$ cat config.mk
export PLATFORM = ihp-sg13g2
export DESIGN_NAME = customer_gate_decoder
export DESIGN_NICKNAME = d
export VERILOG_FILES = /design/src/rtl/customer_gate_decoder.sv
export SDC_FILE = /design/constraint.sdc
export NUM_CORES = 1
export LEC_CHECK = 0
export BUFFER_PORTS_ARGS = -buffer_cell sg13g2_buf_1
export CAP_MARGIN = 15
export CORE_MARGIN = 35
export CORE_UTILIZATION = 45
export DETAILED_ROUTE_END_ITERATION = 8
export PLACE_DENSITY = 0.68
export SLEW_MARGIN = 10
export SYNTH_ARGS = -nofsm -noshare
export SYNTH_HDL_FRONTEND = slang
export SYNTH_SLANG_ARGS = --single-unit
$ cat constraint.sdc
create_clock -name clk -period 1.2 [get_ports clk]
set_input_delay 0.24 -clock clk [delete_from_list [all_inputs] [get_ports clk]]
set_output_delay 0.24 -clock clk [all_outputs]
set_load 0.01 [all_outputs]
$ cat src/rtl/customer_gate_decoder.sv
// Lobby entrance decoder: turns two photo-beam sensors into enter/leave steps
// for a downstream 3-bit up/down counter, with saturation at full and empty.
module customer_gate_decoder #(
    parameter int DEBOUNCE_CYCLES = 4,
    parameter int PULSE_CYCLES    = 2,
    parameter int MAX_COUNT       = 7
) (
    input  logic       clk,
    input  logic       reset,
    input  logic       sensor_a,
    input  logic       sensor_b,
    output logic       switch,
    output logic       UporDown,
    output logic [2:0] occupancy,
    output logic       full,
    output logic       empty,
    output logic       reject,
    output logic       lost
);

    localparam int DCW = $clog2(DEBOUNCE_CYCLES + 1);
    localparam int PCW = $clog2(PULSE_CYCLES + 1);
    localparam logic [DCW-1:0] DEB_LAST   = DCW'(DEBOUNCE_CYCLES - 1);
    localparam logic [PCW-1:0] PULSE_LAST = PCW'(PULSE_CYCLES - 1);
    localparam logic [2:0]     MAX_OCC    = 3'(MAX_COUNT);

    typedef enum logic [2:0] {
        IDLE, IN_A, IN_AB, IN_B, OUT_B, OUT_AB, OUT_A, WAIT_CLR
    } gate_state_t;

    typedef enum logic [2:0] {
        E_IDLE, E_SETUP, E_PULSE, E_HOLD, E_GAP
    } emit_state_t;

    // Bit 1 carries sensor_a (outer beam), bit 0 carries sensor_b (inner beam).
    logic [1:0]     sync1, sync2, filt;
    logic [DCW-1:0] deb_cnt [2];

    gate_state_t state, state_next;
    logic        enter_evt, exit_evt;

    emit_state_t    em_state, em_next;
    logic [PCW-1:0] pcnt, pcnt_next;
    logic           sw_next, ud_next;
    logic           pend_valid, pend_dir;

    logic evt, dir, blocked, ok, busy, pend_take, drop, store, start;

    // NOTE: sequential state uses non-blocking assignments so every flop samples
    // pre-edge values; the debounce counter array is small and is reset
    // element by element like any other register.
    always_ff @(posedge clk or negedge reset) begin
        if (!reset) begin
            sync1 <= '0;
            sync2 <= '0;
            filt  <= '0;
            for (int i = 0; i < 2; i++) deb_cnt[i] <= '0;
        end else begin
            sync1 <= {sensor_a, sensor_b};
            sync2 <= sync1;
            for (int i = 0; i < 2; i++) begin
                if (sync2[i] == filt[i]) begin
                    deb_cnt[i] <= '0;
                end else if (deb_cnt[i] == DEB_LAST) begin
                    filt[i]    <= sync2[i];
                    deb_cnt[i] <= '0;
                end else begin
                    deb_cnt[i] <= deb_cnt[i] + 1'b1;
                end
            end
        end
    end

    always_ff @(posedge clk or negedge reset) begin
        if (!reset) state <= IDLE;
        else        state <= state_next;
    end

    // NOTE: every always_comb output gets a default first so no path infers a latch.
    always_comb begin
        state_next = state;
        enter_evt  = 1'b0;
        exit_evt   = 1'b0;
        case (state)
            IDLE: case (filt)
                2'b10:   state_next = IN_A;
                2'b01:   state_next = OUT_B;
                2'b11:   state_next = WAIT_CLR;
                default: ;
            endcase
            IN_A: case (filt)
                2'b11:   state_next = IN_AB;
                2'b00:   state_next = IDLE;
                2'b01:   state_next = WAIT_CLR;
                default: ;
            endcase
            IN_AB: case (filt)
                2'b01:   state_next = IN_B;
                2'b10:   state_next = IN_A;
                2'b00:   state_next = IDLE;
                default: ;
            endcase
            IN_B: case (filt)
                2'b00:   begin state_next = IDLE; enter_evt = 1'b1; end
                2'b11:   state_next = IN_AB;
                2'b10:   state_next = WAIT_CLR;
                default: ;
            endcase
            OUT_B: case (filt)
                2'b11:   state_next = OUT_AB;
                2'b00:   state_next = IDLE;
                2'b10:   state_next = WAIT_CLR;
                default: ;
            endcase
            OUT_AB: case (filt)
                2'b10:   state_next = OUT_A;
                2'b01:   state_next = OUT_B;
                2'b00:   state_next = IDLE;
                default: ;
            endcase
            OUT_A: case (filt)
                2'b00:   begin state_next = IDLE; exit_evt = 1'b1; end
                2'b11:   state_next = OUT_AB;
                2'b01:   state_next = WAIT_CLR;
                default: ;
            endcase
            default: if (filt == 2'b00) state_next = IDLE;
        endcase
    end

    // Acceptance: an event that would overflow/underflow is rejected; one that
    // finds both the emitter and the pending slot busy is dropped.
    assign evt       = enter_evt | exit_evt;
    assign dir       = enter_evt;
    assign blocked   = (enter_evt && occupancy == MAX_OCC) || (exit_evt && occupancy == 3'd0);
    assign ok        = evt && !blocked;
    assign busy      = (em_state != E_IDLE) || pend_valid;
    assign pend_take = pend_valid && (em_state == E_IDLE || em_state == E_GAP);
    assign drop      = ok && busy && pend_valid && !pend_take;
    assign store     = ok && busy && !drop;
    assign start     = ok && !busy;

    always_ff @(posedge clk or negedge reset) begin
        if (!reset) begin
            occupancy  <= 3'd0;
            reject     <= 1'b0;
            lost       <= 1'b0;
            pend_valid <= 1'b0;
            pend_dir   <= 1'b0;
        end else begin
            reject <= evt && blocked;
            lost   <= drop;
            if (ok && !drop) occupancy <= dir ? occupancy + 3'd1 : occupancy - 3'd1;
            if (store) begin
                pend_valid <= 1'b1;
                pend_dir   <= dir;
            end else if (pend_take) begin
                pend_valid <= 1'b0;
            end
        end
    end

    assign full  = (occupancy == MAX_OCC);
    assign empty = (occupancy == 3'd0);

    // Emitter: SETUP settles UporDown a cycle ahead, HOLD keeps it a cycle after
    // switch falls, GAP guarantees the spacing before the next direction change.
    always_comb begin
        em_next   = em_state;
        pcnt_next = pcnt;
        ud_next   = UporDown;
        sw_next   = 1'b0;
        case (em_state)
            E_IDLE: begin
                if (pend_valid) begin
                    em_next = E_SETUP;
                    ud_next = pend_dir;
                end else if (start) begin
                    em_next = E_SETUP;
                    ud_next = dir;
                end
            end
            E_SETUP: begin
                em_next   = E_PULSE;
                sw_next   = 1'b1;
                pcnt_next = '0;
            end
            E_PULSE: begin
                if (pcnt == PULSE_LAST) begin
                    em_next = E_HOLD;
                end else begin
                    sw_next   = 1'b1;
                    pcnt_next = pcnt + 1'b1;
                end
            end
            E_HOLD: em_next = E_GAP;
            default: begin
                if (pend_valid) begin
                    em_next = E_SETUP;
                    ud_next = pend_dir;
                end else begin
                    em_next = E_IDLE;
                end
            end
        endcase
    end

    always_ff @(posedge clk or negedge reset) begin
        if (!reset) begin
            em_state <= E_IDLE;
            pcnt     <= '0;
            switch   <= 1'b0;
            UporDown <= 1'b0;
        end else begin
            em_state <= em_next;
            pcnt     <= pcnt_next;
            switch   <= sw_next;
            UporDown <= ud_next;
        end
    end

endmodule
* Word-level counts from Yosys, hierarchy flattened
Cells that the tools add are included.
W data, S select, Z words.
** Operators by class
- Bitwise gates (word level) :: 4
- Add/subtract/negate cells :: 5
- Reductions and logical operators :: 35
- Equal/unequal tests :: 29
- Muxes and demuxes :: 32
** Operators with widths (count)
- $pmux W3 S3 :: 7
- $mux W3 :: 9
- $ne A4 B2 Y1 const B :: 6
- $pmux W3 S7 :: 1
- $eq A3 B2 Y1 const B :: 6
- $eq A3 B3 Y1 const B :: 5
- $pmux W3 S4 :: 1
- $logic_and A1 B1 Y1 :: 11
- $mux W1 :: 10
- $add A3 B1 Y3 const B :: 3
- $logic_not A3 Y1 :: 3
- $reduce_and A2 Y1 :: 4
- $reduce_and A8 Y1 :: 1
- $reduce_bool A2 Y1 :: 4
- $reduce_bool A8 Y1 :: 1
- $eq A3 B1 Y1 const B :: 2
- $eq A2 B1 Y1 const B :: 2
- $eq A2 B2 Y1 const B :: 2
- $logic_not A1 Y1 :: 4
- $ne A2 B2 Y1 const B :: 2
- $ne A4 B1 Y1 const B :: 1
- $pmux W1 S2 :: 2
- $pmux W2 S2 :: 1
- $logic_or A1 B1 Y1 :: 3
- 11 further kinds :: 14
** Word-level totals
- Output and inout bits :: 9
- Logic and storage cells :: 121
- Bits of input ports :: 4
- Register bits after elaboration :: 29

* Longest topological paths before layout
Gate-level depths: netlist of run 1.
- Word-level depth :: 13
- Mapped depth :: 5
- Depth with buffers taken out :: 5

* Worst setup path after synthesis of run 1
No wires, ideal clock.
- Path kind :: register -> register
- Start :: reg state[0]
- End :: reg UporDown
- Period minus slack after synthesis :: 0.967 ns
- Arrival time :: 0.829 ns
- Path buffers :: 0
- Library setup time :: 0.138 ns
- Slack :: 0.233 ns
- Cell stages (with the launch flop) :: 5
- Required time :: 1.062 ns
- Path through :: dfrbpq_1 -> nor2b_2 -> a22oi_1 -> or4_1 -> a221oi_1
** Between the ends
- Word-level cells in the longest chain between the ends :: 9
- Elaborated cells between the ends (all ways) :: 16
- Classes of those cells :: eq/ne: 2; mux: 5; bitwise: 1; reduce/logical: 8
** Ends and longest elaborated chain
- from (decl) :: line 39 : gate_state_t state, state_next;
- from (signal assigned) :: line 76 : else state <= state_next;
- $eq A3 B2 Y1 / $eq A3 B3 Y1 (equally long branches) :: line 84 : case (state)
- $mux W1 :: line 84
- $logic_and A1 B1 Y1 :: line 135 : assign blocked = (enter_evt && occupancy == MAX_OCC) || (exit_evt && occupancy == 3'd0);
- $logic_or A1 B1 Y1 :: line 135
- $logic_not A1 Y1 :: line 136 : assign ok = evt && !blocked;
- $logic_and A1 B1 Y1 :: line 136
- $logic_and A1 B1 Y1 :: line 141 : assign start = ok && !busy;
- $reduce_bool A2 Y1 (no line)
- $reduce_and A3 Y1 (no line)
- to (signal assigned) :: line 218 : UporDown <= ud_next;
- to (decl) :: line 13 : output logic UporDown,
Several ways; a longest one is shown, not always the timed one. The select of a mux whose other input is x is not followed.
A chain may end at the register's enable or synchronous reset.

* Worst setup path after layout of run 1
- Start :: reg state[2]
- End :: reg em_state[0]
** Between the ends
- Word-level cells in the longest chain between the ends :: 9
- Elaborated cells between the ends (all ways) :: 13
- Classes of those cells :: eq/ne: 3; mux: 2; bitwise: 1; reduce/logical: 7
** Ends and longest elaborated chain
- $eq A3 B2 Y1 / $eq A3 B3 Y1 (equally long branches) :: line 84
- $mux W1 :: line 84
- $logic_and A1 B1 Y1 :: line 135
- $logic_or A1 B1 Y1 :: line 135
- $logic_not A1 Y1 :: line 136
- $logic_and A1 B1 Y1 (*) :: line 136
- $logic_and A1 B1 Y1 (*) :: line 141
- $ne A3 B3 Y1 (no line) (*)
- $reduce_and A2 Y1 (no line) (*)
- to (signal assigned) :: line 215 : em_state <= em_next;
- to (decl) :: line 42 : emit_state_t em_state, em_next;
Mark *: on every way between the ends. The rest lies on a longest branch, timed or not.

==> impl_metrics.py, run 1 <==
metrics = {
    "timing": {
        "max_slew_margin_pct": 90.6,
        "maxClockFrequency_mhz": 925,
        "fin_crit_sh_pct": 90.1,
        "clock_skew_ns": 0.00236,
        "finalHoldViolations": 0,
        "post-route-min-period_ns": 1.08,
        "tightest_slew_ns": 0.237,
        "drv_slew": 0,
        "setup_viol": 0,
        "setup_tns_ns": 0,
        "drv_fanout": 0,
        "rsz0062_at_grt": "false",
    },
    "logic_synthesis": {
        "synth-seq-cells": 29,
        "yosysTopAreaCell": "dfrbpq_1",
        "yosys_warnings": 1,
        "syn_inst": 141,
        "muxShareOfSynthArea_pct": 2.14,
        "synth_comb_area_leader": "simple AND/OR/NAND/NOR gates",
        "yosysMostFrequentCell": "dfrbpq_1",
        "synth_cell_types": 26,
        "syn_area_per_cell_um2": 18.0,
        "synthXorXnorAreaFrac_pct": 4.57,
        "syn_nets": 145,
        "ys_seq_area_share_pct": 55.9,
        "syn-cell-area_um2": 2540,
        "synth-compound-area-share_pct": 13.3,
        "ys.flop_type": "dfrbpq_1",
        "yosysTopAreaCellShare_pct": 55.9,
        "synth-simple-area-share_pct": 18.0,
        "synth_top_cells_by_count": "29 x dfrbpq_1, 18 x o21ai_1, 17 x nor2_1",
        "synth_area_leaders": "dfrbpq_1 56%, o21ai_1 6.4%, nor2_1 4.9%, xnor2_1 3.4%, a21oi_1 2.9%",
    },
    "detailed_routing": {
        "wl_metal3_mm": 1.59,
        "drc": 0,
        "vias": 1052,
        "dr.pass1.iters": 4,
        "routed-wl-metal4_um": 109,
        "ant_nets": 0,
        "wl_metal2_mm": 2.08,
        "viasPerCell": 6.19,
        "wl_per_cell_um": 22.2,
        "drt-initial-drc-count": 52,
        "wl_mm": 3.78,
    },
    "place": {
        "post_dp_cell_area_um2": 2600,
        "hpwl_mm": 2.94,
        "portBuffers": 12,
        "place.gp.congestion": 0.490,
    },
    "layout": {
        "fillCellCount": 305,
        "area_delta_synth_final_pct": 7.99,
        "drive_gt1_share_pct": 7.65,
        "fin_util_pct": 51.1,
        "final_nets": 173,
        "finalInstanceArea_um2": 2750,
        "multi_input_area_um2": 967,
        "seqCellArea_um2": 1420,
        "diodes": 0,
    },
    "setup_path": {
        "r2r_cells": 4,
        "cp-end-kind": "flop",
        "critPathMaxFanout": 8,
        "cp-endpoint": "em_state[0]",
        "rr_startpoint": "state[2]",
        "crit_type": "flop to flop",
        "worstPathRequired_ns": 1.27,
        "worst_r2r_endpoint": "em_state[0]",
        "startpoint": "state[2]",
        "reg2reg_slack_ns": 0.12,
        "start_kind": "flop",
        "cp.arrival_ns": 1.15,
    },
    "global_routing": {
        "grt_pass1_vias": 1016,
        "antenna_found_initial": 0,
        "grt_use_total_pct": 2.55,
        "grt_overflow_total": 0,
        "grt_max_degree": 9,
        "grt_pass1_wl_mm": 6.02,
    },
    "clock_network": {
        "clkSinkCount": 29,
        "cts_setup_buffers": 0,
        "cts_tree": "built",
        "h-tree-depth": 3,
        "cts-root-buf": "buf_4",
        "path_clk_slew_ns": 0.04,
        "cts_resized": 0,
        "clock_latency_ns": 0.22,
        "cts.path.max_buffers": 2,
        "cts_inserted_buffers": 9,
        "cts_hold_buf": 0,
    },
    "die": {
        "core-area_um2": 5380,
        "die-area_um2": 21100,
        "taps": 0,
        "fp.dieW_um": 145,
        "rows": 19,
        "die_h_um": 145,
        "start_util_pct": 47.3,
        "pin_count": 13,
    },
    "min_path": {
        "holdCritPathClass": "primary input to flop",
        "min_delay_path_depth": 1,
    },
    "power_and_ir_drop": {
        "power_density_nw_per_um2": 1230,
        "p_leak_nw": 177,
        "ir_drop_mv": 6.08,
    },
    "outcome": {
        "outcome": "complete, no violations",
    },
    "run": {
        "maxCapViolCount": 0,
    },
}
-- critical path: stages (launching register included) --
cell and delay [ns]:
dfrbpq_1 0.26, nor2b_2 0.17, a22oi_1 0.18, or2_1 0.18
a221oi_1 0.15
-- where the power goes --
group / switching [mW] / internal, mW / total (mW)
sequential: 0.185 / 1.71 / 1.90
clock: 0.218 / 0.280 / 0.498
combinational: 0.544 / 0.440 / 0.984
-- layout make-up --
cell class | count | share of cell area [%]
clock buffers | 9 | 4.76
multi-input cells | 98 | 35.2
flip-flops and latches | 29 | 51.7
clock inverters | 3 | 0.594
repair buffers | 23 | 6.14
inverters | 8 | 1.59
-- flip-flops by register name, indices dropped and copies added (netlist names) --
register / flops
state: 3
filt: 2
UporDown: 1
sync2: 2
switch: 1
pcnt: 2
lost: 1
pend_valid: 1
em_state: 3
deb_cnt: 6
reject: 1
occupancy: 3
sync1: 2
pend_dir: 1
-- logic make-up (layout without fill, tap and decap cells) --
kind of cell	after synthesis	count (layout)
and+or+nand+nor	53	53
buffers and inverters	14	43
xor gates and xnor gates	8	8
muxes	3	3
AOI/OAI and AO/OA	34	34
DFF	29	29
-- routing by layer --
metal	part of all wire (%)	global-route usage (%)	up-vias
Metal5	0	0	-
Metal2	55	6.55	469
Metal1	-	-	558
Metal4	2.9	0	0
Metal3	42	3.92	25
-- placed cells by master, fill, tap and decap left out, types with 3 or more instances in the layout --
master    Yosys  final
xnor2_1       6      6
nand2_1       9      9
nor2b_1       6      6
nor2_1       17     17
a21oi_1       8      8
buf_1         2     22
a221oi_1      4      4
mux2_1        3      3
or2_1         3      3
nor2b_2       3      3
a22oi_1       3      3
nand3_1       3      3
buf_4         2      9
o21ai_1      18     18
inv_1         8     11
nor3_1        5      5
dfrbpq_1     29     29
-- worst min-delay path by stage --
stage,from,to,slack [ns]
finish,sensor_a,sync1[1],0.10
floorplan,sync1[0],sync2[0],0.18
global placement,sync1[0],sync2[0],0.19
detailed placement,sync1[0],sync2[0],0.18
CTS,sensor_a,sync1[1],0.09
global route,sensor_a,sync1[1],0.07
-- per-stage QoR --
step | power [mW] | setup WS [ns] | hold slack [ns] | instances
after floorplan | 2.74 | 0.233 | 0.184 | 141
after global placement | 2.85 | 0.185 | 0.185 | 158
after detailed placement | 2.90 | 0.139 | 0.184 | 158
after CTS | 3.40 | 0.127 | 0.0923 | 170
after global routing | 3.58 | 0.0443 | 0.0743 | 170
final | 3.38 | 0.118 | 0.101 | 170
Note: power is estimated with default switching activity, not from simulation.
==> run 2, diff against run 1 <==
- CAP_MARGIN: 15 -> default
- HOLD_SLACK_MARGIN: default -> 0.15
==> run 2 against run 1 <==
Against the previous run:
- via count rose by 1.3%
- utilization up 0.61 points
- non-clock buffer count increased by 2
- global-route usage stayed put
- critical path type unchanged
- largest power group unchanged
- highest routed layer unchanged
==> impl_metrics.py, run 2 (same netlist as run 1, synthesis figures left out) <==
metrics = {
    "detailed_routing": {
        "wl_mm": 3.79,
        "wl_per_cell_um": 22.0,
        "wl_metal2_mm": 2.08,
        "wl_metal3_mm": 1.59,
        "routed-wl-metal4_um": 125,
        "ant_nets": 0,
        "drt-initial-drc-count": 59,
        "viasPerCell": 6.20,
        "drc": 0,
        "dr.pass1.iters": 4,
        "vias": 1066,
        "top_layer_used": "Metal4",
    },
    "clock_network": {
        "path_clk_slew_ns": 0.04,
        "cts_inserted_buffers": 9,
        "clkSinkCount": 29,
        "cts.path.max_buffers": 2,
        "clock_latency_ns": 0.21,
        "h-tree-depth": 3,
        "cts-root-buf": "buf_4",
        "cts_tree": "built",
    },
    "global_routing": {
        "antenna_found_initial": 0,
        "grt_overflow_total": 0,
        "grt_use_total_pct": 2.55,
        "grt_max_degree": 9,
        "grt_pass1_vias": 1018,
        "grt_pass1_wl_mm": 6.03,
    },
    "min_path": {
        "hp-start": "sync1[0]",
        "holdCritPathClass": "flop to flop",
        "min_delay_path_depth": 0,
    },
    "timing": {
        "setup_viol": 0,
        "tightest_slew_ns": 0.230,
        "max_slew_margin_pct": 90.8,
        "drv_fanout": 0,
        "finalHoldViolations": 0,
        "setup_ws_ns": 0.127,
        "fin_crit_sh_pct": 89.4,
        "drv_slew": 0,
        "clock_skew_ns": 0.00231,
        "setup_tns_ns": 0,
        "rsz0062_at_grt": "false",
        "maxClockFrequency_mhz": 932,
        "post-route-min-period_ns": 1.07,
    },
    "place": {
        "place.gp.congestion": 0.490,
        "post_dp_cell_area_um2": 2600,
        "pre_cts_slack_ns": 0.139,
        "portBuffers": 12,
        "hpwl_mm": 2.94,
    },
    "die": {
        "taps": 0,
        "rows": 19,
        "start_util_pct": 47.3,
        "die_h_um": 145,
        "die-area_um2": 21100,
        "pin_count": 13,
        "fp.dieW_um": 145,
        "core-area_um2": 5380,
    },
    "setup_path": {
        "cp.arrival_ns": 1.14,
        "critPathMaxFanout": 8,
        "crit_type": "flop to flop",
        "rr_startpoint": "state[2]",
        "slowest_stage": "dfrbpq_1",
        "r2r_cells": 4,
        "start_kind": "flop",
        "cp-end-kind": "flop",
        "crit_buf_inv": 0,
        "worstPathRequired_ns": 1.27,
        "startpoint": "state[2]",
        "worstPathCellList": "nor2b_2, a22oi_1, or2_1, a221oi_1",
        "cp_top_family": "simple AND/OR/NAND/NOR gates",
        "path_depth": 4,
        "max_stage_delay_ns": 0.26,
    },
    "outcome": {
        "outcome": "complete, no violations",
    },
    "layout": {
        "fillCellCount": 302,
        "drive_gt1_share_pct": 7.56,
        "final_cell_mix": "29 x dfrbpq_1, 22 x buf_1, 18 x o21ai_1",
        "area_delta_synth_final_pct": 9.27,
        "final_nets": 175,
        "largest_reg_flops": 6,
        "mostFrequentLayoutCell": "dfrbpq_1",
        "finalInstanceArea_um2": 2780,
        "largest_register": "deb_cnt",
        "diodes": 0,
    },
    "power_and_ir_drop": {
        "ir_drop_mv": 6.07,
        "power_density_nw_per_um2": 1220,
        "clockPowerShare_pct": 14.7,
        "power_frac_seq_pct": 56.1,
        "sw_frac_of_total_pct": 27.9,
        "p_switching_mw": 0.946,
        "p_int_mw": 2.44,
        "p_leak_nw": 176,
        "p_comb_share_pct": 29.2,
    },
    "run": {
        "maxCapViolCount": 0,
    },
}
[run 2: cell type report]
cell class,count,area [µm²],area share [%]
Sequential cell,29,1420,51.1
Clock buffer,9,131,4.70
Clock inverter,3,16.3,0.587
Inverter,8,43.5,1.57
Timing Repair Buffer,25,201,7.25
Multi-Input combinational cell,98,967,34.8
[run 2: what timing repair did]
item | CTS | global route
resized for setup | 0 | 0
hold buffers | 2 | 0
setup buffers | 0 | 0
endpoints found under the hold margin | 2 | 0
[run 2: power by group through the flow]
stage / Sequential, mW / Clock, mW / Combinational, mW
after global routing: 1.93 / 0.551 / 1.10
after global placement: 1.90 / 0 / 0.947
after CTS: 1.90 / 0.514 / 0.994
final: 1.90 / 0.498 / 0.987
after floorplan: 1.86 / 0 / 0.873
after detailed placement: 1.91 / 0 / 0.984
[run 2: path summary, 6_finish.rpt]
path	slack (ns)	endpoint
setup / recovery	0.13	em_state[0]
hold / removal	0.19	sync2[0]
setup reg to reg	0.13	em_state[0]
hold reg to reg	0.19	sync2[0]
max in group asynchronous	0.62	sync1[0]
min in group asynchronous	0.32	pcnt[0]
[run 2: metal layers]
| metal | vias to the layer above | GRT usage, % |
|---|---|---|
| Metal4 | 0 | 0 |
| Metal2 | 474 | 6.59 |
| Metal5 | - | 0 |
| Metal3 | 30 | 3.89 |
| Metal1 | 562 | - |
[run 2: metrics by stage]
stage               utilization, %  power (mW)  hold slack [ns]  std cells
floorplan                        -        2.74            0.184        141
global placement              48.3        2.85            0.185        158
detailed placement            48.3        2.90            0.184        158
CTS                           51.7        3.41            0.194        172
global route                  51.7        3.58            0.197        172
finish                        51.7        3.38            0.193        172
==> run 3, diff against run 2 <==
- REMOVE_ABC_BUFFERS: default -> 1
==> run 3 against run 2 <==
Against the previous run:
- die area unchanged
- global-route usage about the same
- critical path depth unchanged
- utilization up 0.10 points
- critical endpoint is now UporDown
==> impl_metrics.py, run 3 (same netlist as run 1, synthesis figures left out) <==
metrics = {
    "timing": {
        "maxClockFrequency_mhz": 931,
        "finalHoldViolations": 0,
        "drv_slew": 0,
        "holdWs_ns": 0.192,
        "rsz0062_at_grt": "false",
        "clock_skew_ns": 0.00575,
        "fin_crit_sh_pct": 89.5,
        "setup_ws_ns": 0.126,
        "tightest_slew_ns": 0.224,
        "post-route-min-period_ns": 1.07,
        "max_slew_margin_pct": 91.1,
        "drv_fanout": 0,
        "setup_tns_ns": 0,
        "setup_viol": 0,
    },
    "layout": {
        "largest_reg_flops": 6,
        "final_nets": 176,
        "final_cell_mix": "29 x dfrbpq_1, 24 x buf_1, 18 x o21ai_1",
        "largest_register": "deb_cnt",
        "mostFrequentLayoutCell": "dfrbpq_1",
        "diodes": 0,
        "drive_gt1_share_pct": 6.94,
        "area_delta_synth_final_pct": 9.49,
    },
    "clock_network": {
        "h-tree-depth": 3,
        "cts_hold_buf": 2,
        "cts_tree": "built",
        "clkSinkCount": 29,
        "cts-root-buf": "buf_4",
        "cts_resized": 0,
        "cts_setup_buffers": 0,
        "cts_inserted_buffers": 9,
        "clock_latency_ns": 0.22,
        "path_clk_slew_ns": 0.04,
        "cts.path.max_buffers": 2,
    },
    "detailed_routing": {
        "drt-initial-drc-count": 50,
        "vias": 1048,
        "wl_per_cell_um": 22.7,
        "drc": 0,
        "dr.pass1.iters": 4,
        "viasPerCell": 6.06,
        "wl_mm": 3.93,
        "ant_nets": 0,
    },
    "power_and_ir_drop": {
        "p_comb_share_pct": 29.0,
        "sw_frac_of_total_pct": 28.5,
        "p_int_mw": 2.44,
        "p_leak_nw": 174,
        "p_switching_mw": 0.972,
        "ir_drop_mv": 4.96,
        "power_density_nw_per_um2": 1220,
        "power_frac_seq_pct": 56.0,
        "clockPowerShare_pct": 15.0,
    },
    "run": {
        "maxCapViolCount": 0,
    },
    "die": {
        "die_h_um": 145,
        "pin_count": 13,
        "fp.dieW_um": 145,
        "start_util_pct": 47.3,
        "rows": 19,
        "core-area_um2": 5380,
        "die-area_um2": 21100,
        "taps": 0,
    },
    "global_routing": {
        "grt_pass1_vias": 1060,
        "grt_pass1_wl_mm": 6.11,
        "grt_use_total_pct": 2.60,
        "grt_max_degree": 9,
        "grt_overflow_total": 0,
        "antenna_found_initial": 0,
    },
    "setup_path": {
        "start_kind": "flop",
        "worst_r2r_endpoint": "UporDown",
        "rr_startpoint": "state[2]",
        "r2r_cells": 4,
        "reg2reg_slack_ns": 0.13,
        "cp-end-kind": "flop",
        "worstPathRequired_ns": 1.28,
        "crit_type": "flop to flop",
        "critPathMaxFanout": 8,
        "cp.arrival_ns": 1.15,
    },
    "place": {
        "place.gp.congestion": 0.498,
        "pre_cts_slack_ns": 0.122,
        "portBuffers": 12,
        "hpwl_mm": 3.03,
    },
    "min_path": {
        "min_delay_path_depth": 0,
        "holdCritPathClass": "flop to flop",
        "whs_endpoint": "sync2[1]",
        "hp-start": "sync1[1]",
    },
    "outcome": {
        "outcome": "complete, no violations",
    },
}
-- run 3: cell count changes in the layout (fill, tap and decap cells not counted) --
cell / previous run / this run
buf_2: 1 / 0
buf_1: 22 / 24
-- run 3: per-layer routing --
metal   global-route usage (%)  routed length, µm
Metal5                       0                  0
Metal4                       0                 31
Metal3                    4.30               1780
Metal2                    6.28               2120
-- run 3: worst max-delay path, cell delays in order, from the launching register on --
cell and delay, ns:
dfrbpq_1 0.27, nor2b_2 0.18, a22oi_1 0.17, or4_1 0.19, a221oi_1 0.12
-- run 3: metrics by stage --
step	util (%)	instances	power, mW	cell area, µm²
final	51.8	173	3.41	2790
after global routing	51.8	173	3.60	2790
after CTS	51.8	173	3.43	2790
after detailed placement	48.4	159	2.91	2610
after global placement	48.4	159	2.85	2610
after floorplan	-	135	2.60	2430
-- run 3: how the worst max path moves through the flow --
| stage | slack, ns | from | to |
|---|---|---|---|
| global route | 0.03 | occupancy[1] | full |
| global placement | 0.18 | state[2] | UporDown |
| floorplan | 0.23 | state[0] | UporDown |
| detailed placement | 0.12 | state[2] | UporDown |
| CTS | 0.10 | occupancy[1] | full |
| finish | 0.13 | state[2] | UporDown |
-- run 3: cell type report --
cell class | count | area (µm²)
Timing Repair Buffer | 26 | 207
Sequential cell | 29 | 1420
Inverter | 8 | 43.5
Clock inverter | 3 | 16.3
Multi-Input combinational cell | 98 | 967
Clock buffer | 9 | 131
Fill cell | 312 | 2590
-- run 3: power groups by stage --
stage          Clock (mW)  Sequential [mW]  Combinational [mW]
6_report            0.512             1.91               0.990
5_1_grt             0.555             1.94                1.10
4_1_cts             0.529             1.91               0.996
3_5_place_dp            0             1.92               0.989
3_3_place_gp            0             1.91               0.940
2_1_floorplan           0             1.94               0.665
